## config.mk

```make
export PLATFORM = ihp-sg13g2
export DESIGN_NAME = sample_buffer_reader
export DESIGN_NICKNAME = d
export VERILOG_FILES = /design/src/rtl/sample_buffer_reader.sv
export SDC_FILE = /design/constraint.sdc
export NUM_CORES = 1
export LEC_CHECK = 0
export BUFFER_PORTS_ARGS = -buffer_cell sg13g2_buf_4
export CAP_MARGIN = 15
export CELL_PAD_IN_SITES_DETAIL_PLACEMENT = 0
export CELL_PAD_IN_SITES_GLOBAL_PLACEMENT = 1
export CORE_MARGIN = 20
export CORE_UTILIZATION = 44
export CTS_CLUSTER_DIAMETER = 40
export DETAILED_ROUTE_END_ITERATION = 7
export GPL_TIMING_DRIVEN = 0
export PLACE_DENSITY = 0.8
export RECOVER_POWER = 100
export SETUP_SLACK_MARGIN = 0.15
export SLEW_MARGIN = 20
export SYNTH_ARGS = -nofsm -noshare
export SYNTH_HDL_FRONTEND = slang
export SYNTH_SLANG_ARGS = --single-unit
```

## constraint.sdc

```tcl
create_clock -name sys_clk -period 1.88 [get_ports sys_clk]
set_input_delay 0 -clock sys_clk [delete_from_list [all_inputs] [get_ports sys_clk]]
set_output_delay 0 -clock sys_clk [all_outputs]
set_load 0.1 [all_outputs]
```

## src/rtl/sample_buffer_reader.sv

```systemverilog
// ---------------------------------------------------------------------------
// sample_buffer_reader
//   Read side of the acquisition sample buffer. Waits for the sampler to flag
//   a complete capture, latches the sample count, reads the buffer RAM through
//   its synchronous read port and streams one framed packet (header word, then
//   the samples in address order) on a valid/ready interface. When the last
//   word has been taken it pulses buffer_release so the sampler can refill.
//
// Ports
//   sys_clk         in   system clock, rising edge
//   reset_n         in   asynchronous active-low reset (deasserted internally
//                        through a two-flop synchronizer)
//   buffer_ready    in   sampler level: buffer holds a complete capture
//   sample_count    in   number of valid samples, latched at frame start
//   rd_addr         out  buffer RAM read address
//   rd_en           out  buffer RAM read enable
//   rd_data         in   RAM read data, valid the cycle after rd_en
//   out_data        out  stream word ({2'b10,count} header / {2'b00,sample})
//   out_valid       out  out_data valid
//   out_ready       in   downstream accept
//   out_last        out  final word of the frame
//   buffer_release  out  one-cycle pulse after the final word is accepted
//   busy            out  high from frame start through the release cycle
//
// OUT_W must be at least DATA_W+2 and ADDR_W+2.
//
// state   | meaning
// --------+-----------------------------------------------------------------
// IDLE    | waiting for buffer_ready while armed
// HEADER  | first read in flight, then header word presented
// STREAM  | sample words presented, RAM reads throttled by free buffer slots
// RELEASE | buffer_release pulse, busy still high
// ---------------------------------------------------------------------------
module sample_buffer_reader #(
    parameter int DATA_W = 14,
    parameter int ADDR_W = 10,
    parameter int OUT_W  = 16
) (
    input  logic              sys_clk,
    input  logic              reset_n,
    input  logic              buffer_ready,
    input  logic [ADDR_W-1:0] sample_count,
    output logic [ADDR_W-1:0] rd_addr,
    output logic              rd_en,
    input  logic [DATA_W-1:0] rd_data,
    output logic [OUT_W-1:0]  out_data,
    output logic              out_valid,
    input  logic              out_ready,
    output logic              out_last,
    output logic              buffer_release,
    output logic              busy
);

    typedef enum logic [1:0] {IDLE, HEADER, STREAM, RELEASE} state_t;

    // Reset asserts immediately, releases on a clock edge.
    logic [1:0] rst_sync;
    logic       rst_int_n;

    always_ff @(posedge sys_clk or negedge reset_n) begin
        if (!reset_n) rst_sync <= 2'b00;
        else          rst_sync <= {rst_sync[0], 1'b1};
    end

    assign rst_int_n = rst_sync[1];

    state_t            state;
    logic [ADDR_W-1:0] cnt;
    logic [ADDR_W-1:0] issue_cnt;   // next RAM address to read
    logic [ADDR_W-1:0] load_cnt;    // index of next sample to present
    logic              armed;
    logic              data_vld;    // rd_data carries a sample this cycle

    // Two-entry buffer catching RAM data the output register cannot take yet.
    logic [DATA_W-1:0] fifo_mem [2];
    logic              fifo_wr;
    logic              fifo_rd;
    logic [1:0]        fifo_cnt;

    logic              accept;
    logic              fifo_empty;
    logic              avail;
    logic              load_sample;
    logic              push;
    logic              pop;
    logic              issue;
    logic [1:0]        fifo_cnt_next;
    logic [1:0]        occupancy;
    logic [DATA_W-1:0] src_sample;
    logic [OUT_W-1:0]  header_word;
    logic [OUT_W-1:0]  sample_word;

    always_comb begin
        accept      = out_valid && out_ready;
        fifo_empty  = (fifo_cnt == 2'd0);
        avail       = !fifo_empty || data_vld;
        // Oldest sample first; an empty buffer passes RAM data straight through.
        src_sample  = fifo_empty ? rd_data : fifo_mem[fifo_rd];

        load_sample = 1'b0;
        if (state == HEADER)
            load_sample = accept && (cnt != '0) && avail;
        else if (state == STREAM)
            load_sample = (!out_valid || (accept && !out_last)) && avail;

        push          = data_vld && !(load_sample && fifo_empty);
        pop           = load_sample && !fifo_empty;
        fifo_cnt_next = fifo_cnt + {1'b0, push} - {1'b0, pop};

        // A read issued now lands two cycles later; the read already in flight
        // lands next cycle. Both must find a free slot even if the output
        // stalls throughout, so reserve room for them before issuing.
        occupancy = fifo_cnt_next + {1'b0, rd_en};
        issue     = ((state == HEADER) || (state == STREAM))
                    && (issue_cnt != cnt) && (occupancy < 2'd2);

        header_word                  = '0;
        header_word[ADDR_W-1:0]      = cnt;
        header_word[OUT_W-1 -: 2]    = 2'b10;
        sample_word                  = '0;
        sample_word[DATA_W-1:0]      = src_sample;
    end

    always_ff @(posedge sys_clk) begin
        if (push) fifo_mem[fifo_wr] <= rd_data;
    end

    always_ff @(posedge sys_clk or negedge rst_int_n) begin
        if (!rst_int_n) begin
            state          <= IDLE;
            cnt            <= '0;
            issue_cnt      <= '0;
            load_cnt       <= '0;
            armed          <= 1'b1;
            data_vld       <= 1'b0;
            fifo_wr        <= 1'b0;
            fifo_rd        <= 1'b0;
            fifo_cnt       <= 2'd0;
            rd_addr        <= '0;
            rd_en          <= 1'b0;
            out_data       <= '0;
            out_valid      <= 1'b0;
            out_last       <= 1'b0;
            buffer_release <= 1'b0;
            busy           <= 1'b0;
        end else begin
            // Only a low buffer_ready re-arms start detection.
            armed    <= armed | !buffer_ready;
            data_vld <= rd_en;
            rd_en    <= issue;
            if (issue) begin
                rd_addr   <= issue_cnt;
                issue_cnt <= issue_cnt + 1'b1;
            end
            if (push) fifo_wr <= !fifo_wr;
            if (pop)  fifo_rd <= !fifo_rd;
            fifo_cnt <= fifo_cnt_next;

            if (load_sample) begin
                out_data  <= sample_word;
                out_last  <= (load_cnt == cnt - 1'b1);
                out_valid <= 1'b1;
                load_cnt  <= load_cnt + 1'b1;
            end

            case (state)
                IDLE: begin
                    if (buffer_ready && armed) begin
                        state     <= HEADER;
                        cnt       <= sample_count;
                        armed     <= 1'b0;
                        busy      <= 1'b1;
                        load_cnt  <= '0;
                        // Sample 0 is fetched right away so it is ready
                        // by the time the header is accepted.
                        rd_en     <= (sample_count != '0);
                        rd_addr   <= '0;
                        issue_cnt <= {{(ADDR_W-1){1'b0}}, (sample_count != '0)};
                    end
                end
                HEADER: begin
                    if (!out_valid) begin
                        out_data  <= header_word;
                        out_last  <= (cnt == '0);
                        out_valid <= 1'b1;
                    end else if (accept) begin
                        if (cnt == '0) begin
                            state          <= RELEASE;
                            buffer_release <= 1'b1;
                            out_valid      <= 1'b0;
                            out_data       <= '0;
                            out_last       <= 1'b0;
                        end else begin
                            state <= STREAM;
                            if (!load_sample) begin
                                out_valid <= 1'b0;
                                out_data  <= '0;
                                out_last  <= 1'b0;
                            end
                        end
                    end
                end
                STREAM: begin
                    if (accept && out_last) begin
                        state          <= RELEASE;
                        buffer_release <= 1'b1;
                        out_valid      <= 1'b0;
                        out_data       <= '0;
                        out_last       <= 1'b0;
                    end else if (accept && !load_sample) begin
                        out_valid <= 1'b0;
                        out_data  <= '0;
                        out_last  <= 1'b0;
                    end
                end
                RELEASE: begin
                    buffer_release <= 1'b0;
                    busy           <= 1'b0;
                    state          <= IDLE;
                end
                default: state <= IDLE;
            endcase
        end
    end

endmodule
```

# Word-level counts from Yosys, hierarchy flattened
# Memory sizes are Yosys's and may differ from the RTL's.
# Cells that the tools add are included.
[op_classes] n_reduce_logical=35 bitwise_logic=1 mux=55 addsub=6 order_cmp=1 n_eq_ne=10
[op_table] operator="two-way mux 16 bit" n=7
[op_table] operator="two-way mux 10 bit" n=9
[op_table] operator="case mux 16 bit (2 select lines)" n=1
[op_table] operator="two-way mux 1 bit" n=28
[op_table] operator="adder 10 x 1 -> 10 bit (second input constant)" n=2
[op_table] operator="nonzero test 10 bit" n=2
[op_table] operator="two-way mux 14 bit" n=1
[op_table] operator="logical AND 1 bit" n=13
[op_table] operator="== test 10 bit" n=1
[op_table] operator="logical NOT 10 bit" n=1
[op_table] operator="!= test 10 bit" n=1
[op_table] operator="subtractor 10 x 1 -> 10 bit (second input constant)" n=1
[op_table] operator="logical NOT 1 bit" n=8
[op_table] operator="two-way mux 2 bit" n=4
[op_table] operator="case mux 2 bit (4 select lines)" n=1
[op_table] operator="!= test 2 bit (second input constant)" n=3
[op_table] operator="case mux 1 bit (2 select lines)" n=3
[op_table] operator="AND reduction 5 bit" n=1
[op_table] operator="adder 2 x 1 -> 2 bit" n=2
[op_table] operator="== test 2 bit (second input constant)" n=2
[op_table] operator="logical NOT 2 bit" n=2
[op_table] operator="!= test 2 x 1 -> 1 bit (second input constant)" n=2
[op_table] operator="AND reduction 2 bit" n=2
[op_table] operator="AND reduction 4 bit" n=1
[op_table] operator="other kinds (8)" n=10
[totals] ram_bits=28 mem_count=1 output_inout_bits=31 regBits=71
[memory_table] memory="fifo_mem" depth=2 word_bits=14 rd=1 rd_ports_with_merged_regs=0 write_ports=1 line_no="75" rtl="logic [DATA_W-1:0] fifo_mem [2];"

# Depth between registers and ports, before layout
# Gate-level depths: netlist of run 1.
[logic_depth] depth_word=17 ltp_mapped=13 ltp_nobuf=8

# Worst setup path after synthesis of run 1
# Ideal clock, no wire load.
[synth_path] path_type="register to register" start="register out_valid" end="register issue_cnt[4]" t_required_ps=1762 slack_ps=50 arrival_ps=1712 period_less_slack_ps=1830 setup_time_ps=118 n_path_buf=3 stages_incl_launch_ff=11 cell_sequence="dfrbpq_1 > buf_1 > nor2_1 > a221oi_1 > nand4_1 > a21oi_1 > and4_1 > buf_2 > buf_8 > nand4_1 > mux2_1"
[synth_via] elab_chain_len=17 word_cells_on_any_way=21 cone_classes="add/sub (3); order compare (1); mux (5); reduce/logical (12)"
[synth_lines] element="start, declared" line_no="47" rtl="output logic out_valid,"
[synth_lines] element="start signal, assigned" line_no="142" rtl="out_valid <= 1'b0;"
[synth_lines] element="start signal, assigned" line_no="162" rtl="out_valid <= 1'b1;"
[synth_lines] element="start signal, assigned" line_no="185" rtl="out_valid <= 1'b1;"
[synth_lines] element="logical AND 1 bit" line_no="94" rtl="accept = out_valid && out_ready;"
[synth_lines] element="logical AND 1 bit" line_no="104" rtl="load_sample = (!out_valid || (accept && !out_last)) && avail;"
[synth_lines] element="logical OR 1 bit" line_no="104"
[synth_lines] element="logical AND 1 bit" line_no="104"
[synth_lines] element="two-way mux 1 bit" line_no="103" rtl="else if (state == STREAM)"
[synth_lines] element="two-way mux 1 bit *" line_no="101" rtl="if (state == HEADER)"
[synth_lines] element="logical AND 1 bit" line_no="106" rtl="push = data_vld && !(load_sample && fifo_empty);"
[synth_lines] element="logical NOT 1 bit" line_no="106"
[synth_lines] element="logical AND 1 bit" line_no="106"
[synth_lines] element="adder 2 x 1 -> 2 bit" line_no="108" rtl="fifo_cnt_next = fifo_cnt + {1'b0, push} - {1'b0, pop};"
[synth_lines] element="subtractor 2 x 1 -> 2 bit *" line_no="108"
[synth_lines] element="adder 2 x 1 -> 2 bit *" line_no="113" rtl="occupancy = fifo_cnt_next + {1'b0, rd_en};"
[synth_lines] element="less-than comparator 2 bit *" line_no="115" rtl="&& (issue_cnt != cnt) && (occupancy < 2'd2);"
[synth_lines] element="logical AND 1 bit *" line_no="115"
[synth_lines] element="two-way mux 10 bit *" line_no="151" rtl="if (issue) begin"
[synth_lines] element="two-way mux 10 bit" line_no="168" rtl="if (buffer_ready && armed) begin"
[synth_lines] element="two-way mux 10 bit *" line_no="166" rtl="case (state)"
[synth_lines] element="end signal, assigned" line_no="153" rtl="issue_cnt <= issue_cnt + 1'b1;"
[synth_lines] element="end signal, assigned" line_no="178" rtl="issue_cnt <= {{(ADDR_W-1){1'b0}}, (sample_count != '0)};"
[synth_lines] element="end, declared" line_no="69" rtl="logic [ADDR_W-1:0] issue_cnt;"
# Mark *: on every way between the ends. The rest lies on a longest branch, timed or not.
# A chain may end at the register's enable or synchronous reset.

# Worst setup path in the final report of run 1
[layout_path] start="register state[1]" end="register issue_cnt[4]"
[layout_via] elab_chain_len=14 word_cells_on_any_way=19 cone_classes="add/sub (3); order compare (1); eq/ne (2); mux (5); reduce/logical (8)"
[layout_lines] element="start, declared" line_no="67" rtl="state_t state;"
[layout_lines] element="start signal, assigned" line_no="130" rtl="state <= IDLE;"
[layout_lines] element="start signal, assigned" line_no="169" rtl="state <= HEADER;"
[layout_lines] element="start signal, assigned" line_no="188" rtl="state <= RELEASE;"
[layout_lines] element="== test 2 bit" line_no="103, 114"
[layout_lines] element="two-way mux 1 bit" line_no="103"
[layout_lines] element="two-way mux 1 bit" line_no="101"
[layout_lines] element="logical AND 1 bit" line_no="106"
[layout_lines] element="logical NOT 1 bit" line_no="106"
[layout_lines] element="logical AND 1 bit" line_no="106"
[layout_lines] element="adder 2 x 1 -> 2 bit" line_no="108"
[layout_lines] element="subtractor 2 x 1 -> 2 bit" line_no="108"
[layout_lines] element="adder 2 x 1 -> 2 bit" line_no="113"
[layout_lines] element="less-than comparator 2 bit" line_no="115"
[layout_lines] element="logical AND 1 bit" line_no="115"
[layout_lines] element="two-way mux 10 bit" line_no="151"
[layout_lines] element="two-way mux 10 bit" line_no="168"
[layout_lines] element="two-way mux 10 bit *" line_no="166"
# Marks and branches as above.

==> flow_summary.yaml, run 1 <==
status:
  status: "finished, violations left"
  violations: "fanout limit"
die:
  fp-row-count: 38
  core-area_um2: 21510
  die_h_um: 190.0
  pin_count: 59
  dieWidth_um: 190.0
  taps: 0
  dieArea_um2: 36100
  initial_utilization_pct: 46.03
critical_path:
  cp-end-kind: "flip-flop"
  path_class: "flip-flop to flip-flop"
  worstPathArrival_ns: 2.01
  cp_max_fo: 8
  crit_required_ns: 2.06
  crit_path_start_kind: "flip-flop"
global_routing:
  grt_pass1_vias: 5006
  grt_use_total_pct: 8.085
  antenna_found_initial: 0
  grt_use_metal3_pct: 12.86
  busiest_layer: "Metal2"
  metal2_usage_pct: 20.12
  grt_max_degree: 17
  grt_overflow_total: 0
  globalRoutemetal4Util_pct: 0.2102
  grt_pass1_wl_um: 33370
finish:
  design_area_um2: 13320
  nets: 835
  drive_gt1_share_pct: 16.38
  layout_common_cells: "buf_1, dfrbpq_1, nor2_1"
  antennaDiodeCount: 0
  syn2layout_area_growth_pct: 34.56
  layout_commonest_cell: "buf_1"
clocking:
  insertion_delay_ns: 0.30
  cts_buffers: 17
  clk_pin_slew_ns: 0.03
  cts_buffer_depth: 2
  cts_sinks: 99
  tritoncts: "done"
  cts-htree-levels: 4
  root_buffer: "buf_8"
yosys:
  synth_area_um2: 9901
  netlist_instances: 588
  ys.warnings.count: 1
  synth_area_per_cell_um2: 16.84
  synth_cell_types: 33
  ys_ff_latch: 99
  synth_seq_area_share_pct: 48.99
  yosys_most_used_dff: "dfrbpq_1"
sta:
  period_share_pct: 97.23
  fmax_mhz: 547.1
  setup_viol: 0
  report.final.slew_viol_count: 0
  tns_ns: 0
  timing.final.crit_period_ns: 1.828
  finalClockSkew_ns: 0.003960
  rsz0062_at_grt: "yes"
  worst_pin_slew_ns: 0.4457
  hold_violations: 0
  drv_fanout: 1
  slew_headroom_pct: 82.23
power_and_ir_drop:
  power_density_nw_per_um2: 837.2
  peakVddDrop_mv: 10.47
  p_leak_nw: 610.4
detailed_routing:
  dr.pass1.iters: 5
  drt-total-wl_um: 21640
  vias_per_cell: 6.046
  avgRoutedWirePerCell_um: 26.46
  drc_errors: 0
  ant_nets: 0
  num_vias: 4946
  drt-initial-drc-count: 234
hold_path:
  min_path_type: "flip-flop to flip-flop"
place:
  hpwl_um: 15670
  io_buffers: 58
  place_area_um2: 11250
  gp_congestion: 0.5150
run:
  cap_viol_max_count: 0
[final timing paths]
kind | startpoint | to | slack (ns) | cells past startpoint
setup / recovery | state[1] | issue_cnt[4] | 0.05 | 14
hold / removal | rst_sync[0] | rst_sync[1] | 0.20 | 0
max in group asynchronous | rst_sync[1] | cnt[9] | 0.75 | 4
min in group asynchronous | reset_n | rst_sync[0] | 0.36 | 2
hold reg to reg | rst_sync[0] | rst_sync[1] | 0.20 | 0
setup reg to reg | state[1] | issue_cnt[4] | 0.05 | 14
[per-stage QoR]
stage | power [mW] | util [%] | setup slack [ns] | hold WS [ns] | instances
floorplan | 7.208 | - | 0.1621 | 0.08461 | 616
detailed placement | 8.331 | 52.29 | -0.5040 | 0.1630 | 713
finish | 11.15 | 61.93 | 0.05203 | 0.1969 | 818
global placement | 8.065 | 50.98 | -0.1506 | 0.1597 | 674
CTS | 10.93 | 61.20 | 0.05586 | 0.1983 | 803
global route | 11.68 | 61.93 | -0.05016 | 0.2006 | 818
[power breakdown]
group | switching [mW] | internal (mW)
sequential | 0.279 | 3.92
clock | 0.651 | 1.30
combinational | 2.69 | 2.32
total | 3.62 | 7.54
[layer usage]
layer | up-vias | wire length (um)
Metal1 | 2524 | -
Metal2 | 2265 | 11080
Metal3 | 157 | 9582
Metal4 | 0 | 980
Metal5 | - | 0
[flip-flops by register name, indices dropped and copies added, names as in the netlist]
| register | flops |
|---|---|
| armed | 1 |
| buffer_release | 1 |
| busy | 1 |
| cnt | 10 |
| data_vld | 1 |
| fifo_cnt | 2 |
| fifo_mem | 28 |
| fifo_rd | 1 |
| fifo_wr | 1 |
| issue_cnt | 10 |
| load_cnt | 10 |
| out_data | 16 |
| out_last | 1 |
| out_valid | 1 |
| rd_addr | 10 |
| rd_en | 1 |
| rst_sync | 2 |
| state | 2 |
[cells by family after synthesis]
logic type                share of synthesized area, %
and+or+nand+nor                                  18.58
DFF                                              48.99
buffers and inverters                            6.487
muxes                                            9.346
xor gates and xnor gates                         4.691
AOI/OAI and AO/OA                                11.83
other                                          0.07330
[cell type report]
class	count	area [um^2]
clock buffer	17	749.3
buffer	52	682.2
timing repair buffer	172	2050
tie	29	210.5
fill	1106	8188
sequential	99	4852
clock inverter	13	70.76
inverter	24	130.6
multi-input combinational	412	4578
[what timing repair did]
action,CTS,global route
setup endpoints to repair,78,78
pin swaps,16,22
hold buffers,27,0
gates resized for setup,58,38
endpoints found under the hold margin,47,0
setup buffers,33,15
[synthesized netlist by cell type, drive strengths merged (4+ instances only)]
cell type | count | area (um^2)
dfrbpq | 99 | 4850
nor2 | 66 | 482.6
o21ai | 58 | 526.2
buf | 52 | 511.7
mux2 | 51 | 925.3
nand2 | 32 | 232.2
a21oi | 30 | 272.2
nor3 | 25 | 241.3
inv | 24 | 130.6
nor2b | 22 | 203.2
xnor2 | 19 | 275.8
nand2b | 17 | 154.2
a221oi | 14 | 203.2
nand3 | 14 | 127.0
xor2 | 13 | 188.7
a22oi | 11 | 119.3
and2 | 9 | 81.65
nand4 | 8 | 87.09
nor4 | 7 | 87.09
a21o | 4 | 50.80
or2 | 4 | 36.29
[critical path: stages, from the launching register on]
cell and delay [ns]:
dfrbpq_1 0.17, buf_2 0.08, buf_8 0.07, nor2b_2 0.13
a21oi_2 0.07, a221oi_1 0.21, buf_4 0.18, a21oi_2 0.04
nor2_2 0.06, and4_1 0.17, buf_8 0.09, buf_16 0.07
buf_16 0.07, nand4_1 0.13, mux2_1 0.17
(Power assumes the default switching activity.)
==> run 2, diff against run 1 <==
CORE_ASPECT_RATIO = 1.25   (was not set)
==> flow_summary.yaml, run 2 (synthesis gave the netlist of run 1 again) <==
status:
  status: "finished, violations left"
  violations: "fanout limit, setup timing"
place:
  gp_congestion: 0.4951
  io_buffers: 58
  hpwl_um: 16290
sta:
  slew_headroom_pct: 82.42
  tns_ns: -0.04545
  period_share_pct: 101.2
  fmax_mhz: 525.7
  hold_violations: 0
  setup_viol: 3
  report.final.slew_viol_count: 0
  finalClockSkew_ns: 0.008444
  worst_pin_slew_ns: 0.4408
  drv_fanout: 1
  rsz0062_at_grt: "yes"
  hold_ws_ns: 0.1964
  layout_setup_ws_ns: -0.02235
  timing.final.crit_period_ns: 1.902
finish:
  layout_commonest_cell: "buf_1"
  antennaDiodeCount: 0
  n_fill_cell: 1093
  multi_input_area_um2: 4583
  reg_top3: "fifo_mem x28, out_data x16"
  top_register: "fifo_mem"
  drive_gt1_share_pct: 16.99
  largest_reg_flops: 28
  nets: 841
  syn2layout_area_growth_pct: 37.07
  utilization_pct: 62.35
  layout_common_cells: "buf_1, dfrbpq_1, o21ai_1"
  seq_area_um2: 4854
clocking:
  cts_sinks: 99
  insertion_delay_ns: 0.30
  clk_pin_slew_ns: 0.03
  cts-htree-levels: 4
  root_buffer: "buf_8"
  cts_buffers: 17
  cts_buffer_depth: 2
  tritoncts: "done"
detailed_routing:
  dr.pass1.iters: 4
  wl_metal3_um: 8584
  drt-total-wl_um: 22640
  num_vias: 5090
  drc_errors: 0
  vias_per_cell: 6.177
  ant_nets: 0
  wl_metal2_um: 12960
  drt-initial-drc-count: 238
  avgRoutedWirePerCell_um: 27.48
  routed-wl-metal4_um: 1095
global_routing:
  grt_pass1_vias: 4936
  grt_max_degree: 17
  grt_overflow_total: 0
  grt_pass1_wl_um: 33620
  grt_use_total_pct: 8.219
  antenna_found_initial: 0
die:
  taps: 0
  initial_utilization_pct: 45.49
  pin_count: 59
  dieArea_um2: 36180
  fp-row-count: 43
  dieWidth_um: 174.2
  core-area_um2: 21770
  die_h_um: 207.7
critical_path:
  cpMaxStageDelayCell: "a221oi_1"
  path_class: "flip-flop to flip-flop"
  crit_chain: "buf_2 > buf_8 > nor2b_2 > nand2_1 > a221oi_1 > buf_4 > a21oi_2 > nor2_2 > and4_1 > buf_2 > buf_8 > buf_16 > buf_1 > nand3_1 > mux2_1"
  cp_max_fo: 7
  crit_path_start_kind: "flip-flop"
  r2r_start: "state[1]"
  cp-end-kind: "flip-flop"
  cp_num_buf_inv: 7
  worstSetupStartpoint: "state[1]"
  crit_required_ns: 2.06
  crit_family: "buffers and inverters"
  cp_slowest_stage_delay_ns: 0.23
  worstPathArrival_ns: 2.08
power_and_ir_drop:
  power_density_nw_per_um2: 850.2
  peakVddDrop_mv: 18.56
  p_leak_nw: 622.9
hold_path:
  min_path_type: "flip-flop to flip-flop"
  min_from: "rst_sync[0]"
run:
  cap_viol_max_count: 0
-- run 2: what timing repair did --
action / CTS / global route
pin swaps: 17 / 37
gates resized for setup: 58 / 59
endpoints found under the setup margin: 78 / 74
endpoints found under the hold margin: 47 / 0
setup buffers: 25 / 28
gates cloned: 0 / 0
hold buffers: 27 / 0
-- run 2: per-stage QoR --
| stage | instance area [um^2] | instances | power (mW) | setup slack, ns |
|---|---|---|---|---|
| 4_1_cts | 13030 | 796 | 10.93 | 0.05092 |
| 3_5_place_dp | 11260 | 714 | 8.368 | -0.4820 |
| 2_1_floorplan | 10120 | 616 | 7.208 | 0.1621 |
| 6_report | 13570 | 824 | 11.54 | -0.02235 |
| 5_1_grt | 13570 | 824 | 12.03 | -0.1033 |
| 3_3_place_gp | 10970 | 674 | 8.100 | -0.2083 |
-- run 2: power by group --
part,total [mW],internal [mW],switching (mW)
Clock,1.98,1.30,0.684
Combinational,5.35,2.55,2.81
Sequential,4.20,3.92,0.284
-- run 2: cell type report --
| type | instances | share of cell area (%) |
|---|---|---|
| Buffer | 52 | 5.013 |
| Clock buffer | 17 | 5.521 |
| Clock inverter | 13 | 0.5214 |
| Inverter | 24 | 0.9626 |
| Multi-Input combinational cell | 412 | 33.77 |
| Sequential cell | 99 | 35.76 |
| Tie cell | 29 | 1.551 |
| Timing Repair Buffer | 178 | 16.90 |
-- run 2: path summary, 6_finish.rpt --
kind | to | slack [ns] | depth (start not counted)
worst max-delay path | issue_cnt[5] | -0.02 | 15
worst min-delay path | rst_sync[1] | 0.20 | 0
worst max register to register | issue_cnt[5] | -0.02 | 15
worst min register to register | rst_sync[1] | 0.20 | 0
max in group asynchronous | issue_cnt[4] | 0.58 | 4
min in group asynchronous | rst_sync[1] | 0.36 | 2
-- run 2: routing by layer --
metal,share of wire (%),GRT usage [%],up-vias
Metal2,57,23.25,2383
Metal3,38,11.18,174
Metal4,4.8,0.08917,0
Metal5,0,0,-
Metal1,-,-,2533
-- run 2: worst reg2reg max path, stage by stage, from the launching register on --
cell and delay (ns):
dfrbpq_1 0.17, buf_2 0.08, buf_8 0.07, nor2b_2 0.11, nand2_1 0.10, a221oi_1 0.23
buf_4 0.19, a21oi_2 0.04, nor2_2 0.06, and4_1 0.16, buf_2 0.09, buf_8 0.08
buf_16 0.07, buf_1 0.07, nand3_1 0.10, mux2_1 0.16
==> run 3, diff against run 2 <==
REMOVE_ABC_BUFFERS = 1   (was not set)
==> flow_summary.yaml, run 3 (synthesis gave the netlist of run 1 again) <==
power_and_ir_drop:
  power_density_nw_per_um2: 842.0
  peakVddDrop_mv: 12.82
  p_leak_nw: 647.0
hold_path:
  min_path_type: "input pin to flip-flop"
run:
  cap_viol_max_count: 0
die:
  dieArea_um2: 36180
  dieWidth_um: 174.2
  core-area_um2: 21770
  initial_utilization_pct: 45.49
  pin_count: 59
  die_h_um: 207.7
  fp-row-count: 43
  taps: 0
sta:
  report.final.slew_viol_count: 0
  rsz0062_at_grt: "yes"
  drv_fanout: 1
  period_share_pct: 102.2
  tns_ns: -0.04175
  finalClockSkew_ns: 0.01014
  hold_violations: 0
  fmax_mhz: 520.4
  layout_setup_ws_ns: -0.04175
  timing.final.crit_period_ns: 1.922
  worst_pin_slew_ns: 0.4377
  slew_headroom_pct: 82.54
  setup_viol: 1
global_routing:
  grt_max_degree: 17
  grt_overflow_total: 0
  grt_use_total_pct: 8.176
  grt_pass1_vias: 4928
  antenna_found_initial: 0
  grt_pass1_wl_um: 33670
place:
  gp_congestion: 0.5070
  hpwl_um: 15110
  io_buffers: 58
  dp_cells: 682
detailed_routing:
  dr.pass1.iters: 4
  vias_per_cell: 6.169
  avgRoutedWirePerCell_um: 27.11
  drt-total-wl_um: 21990
  ant_nets: 0
  num_vias: 5003
  drc_errors: 0
  drt-initial-drc-count: 326
finish:
  reg_top3: "fifo_mem x28, out_data x16"
  top_register: "fifo_mem"
  fin_cells: 811
  layout_common_cells: "buf_1, dfrbpq_1, nor2_1"
  syn2layout_area_growth_pct: 32.80
  drive_gt1_share_pct: 16.15
  nets: 828
  layout_commonest_cell: "buf_1"
  antennaDiodeCount: 0
  largest_reg_flops: 28
clocking:
  cts_sinks: 99
  clk_pin_slew_ns: 0.03
  tritoncts: "done"
  cts_buffer_depth: 2
  root_buffer: "buf_8"
  insertion_delay_ns: 0.30
  cts-htree-levels: 4
  cts_buffers: 17
critical_path:
  cp_slowest_stage_delay_ns: 0.22
  crit_top_cell: "buf_1"
  cp-end-kind: "flip-flop"
  cpMaxStageDelayCell: "dfrbpq_2"
  worstPathArrival_ns: 2.10
  crit_path_start_kind: "flip-flop"
  crit_chain: "buf_8 > nor2b_2 > buf_1 > buf_1 > buf_1 > buf_1 > buf_2 > buf_2 > buf_1 > buf_1 > buf_1 > buf_1 > buf_1 > buf_1 > buf_1 > buf_1 > buf_1 > buf_1 > buf_2 > buf_8 > o21ai_1 > nand3_1 > o21ai_1"
  crit_required_ns: 2.05
  path_class: "flip-flop to flip-flop"
  cp_max_fo: 4
status:
  status: "finished, violations left"
  violations: "fanout limit, setup timing"
## run 3: path summary, 6_finish.rpt
| kind | cells past startpoint | from | to | slack [ns] |
|---|---|---|---|---|
| min reg2reg | 0 | rst_sync[0] | rst_sync[1] | 0.19 |
| max in group asynchronous | 4 | rst_sync[1] | cnt[5] | 0.67 |
| max reg2reg | 23 | state[0] | out_data[15] | -0.04 |
| min | 4 | out_ready | state[1] | 0.11 |
| min in group asynchronous | 2 | reset_n | rst_sync[0] | 0.37 |
| max | 23 | state[0] | out_data[15] | -0.04 |
## run 3: where the power goes
group	switching [mW]	internal [mW]	total, mW
clock network	0.657	1.29	1.95
registers	0.408	3.94	4.35
logic	2.54	2.23	4.77
total	3.61	7.46	11.1
## run 3: stage by stage
stage	worst slack (ns)	hold slack [ns]	total power, mW	utilization (%)	instance area, um^2
4_1_cts	0.1347	0.09235	10.75	59.11	12870
2_1_floorplan	-0.4673	0.08461	6.897	-	9593
3_3_place_gp	-1.118	0.1578	7.755	47.94	10430
5_1_grt	-0.1080	0.09842	11.61	60.41	13150
6_report	-0.04175	0.1124	11.07	60.41	13150
3_5_place_dp	-0.9600	0.1662	8.024	49.94	10870
## run 3: layout make-up
| cell class | count | area (um^2) |
|---|---|---|
| fillers | 1084 | 8618 |
| flip-flops and latches | 99 | 4870 |
| multi-input cells | 412 | 4507 |
| repair buffers | 217 | 2605 |
| clock buffers | 17 | 749.3 |
| tie cells | 29 | 210.5 |
| inverters | 24 | 136.1 |
| clock inverters | 13 | 70.76 |
## run 3: what timing repair did
item                       in CTS  in global routing
setup buffers                  47                 26
hold buffers                   26                  0
pin swaps                      17                 14
hold endpoints to repair       45                  0
setup endpoints to repair      81                 71
resized for setup              74                 45
## run 3: routing by layer
layer | routed length, um | share of wire, % | vias up | track usage (%)
Metal5 | 0 | 0 | - | 0
Metal4 | 1353 | 6.2 | 0 | 0.3567
Metal3 | 8629 | 39 | 186 | 11.09
Metal2 | 12000 | 55 | 2302 | 22.89
Metal1 | - | - | 2515 | -
## run 3: critical path: cells and delay by family, from the launching register on
kind                   cells  cell delay (ns)
AOI/OAI and AO/OA          2             0.15
DFF                        1             0.22
buffers and inverters     19             1.32
and+or+nand+nor            2             0.13
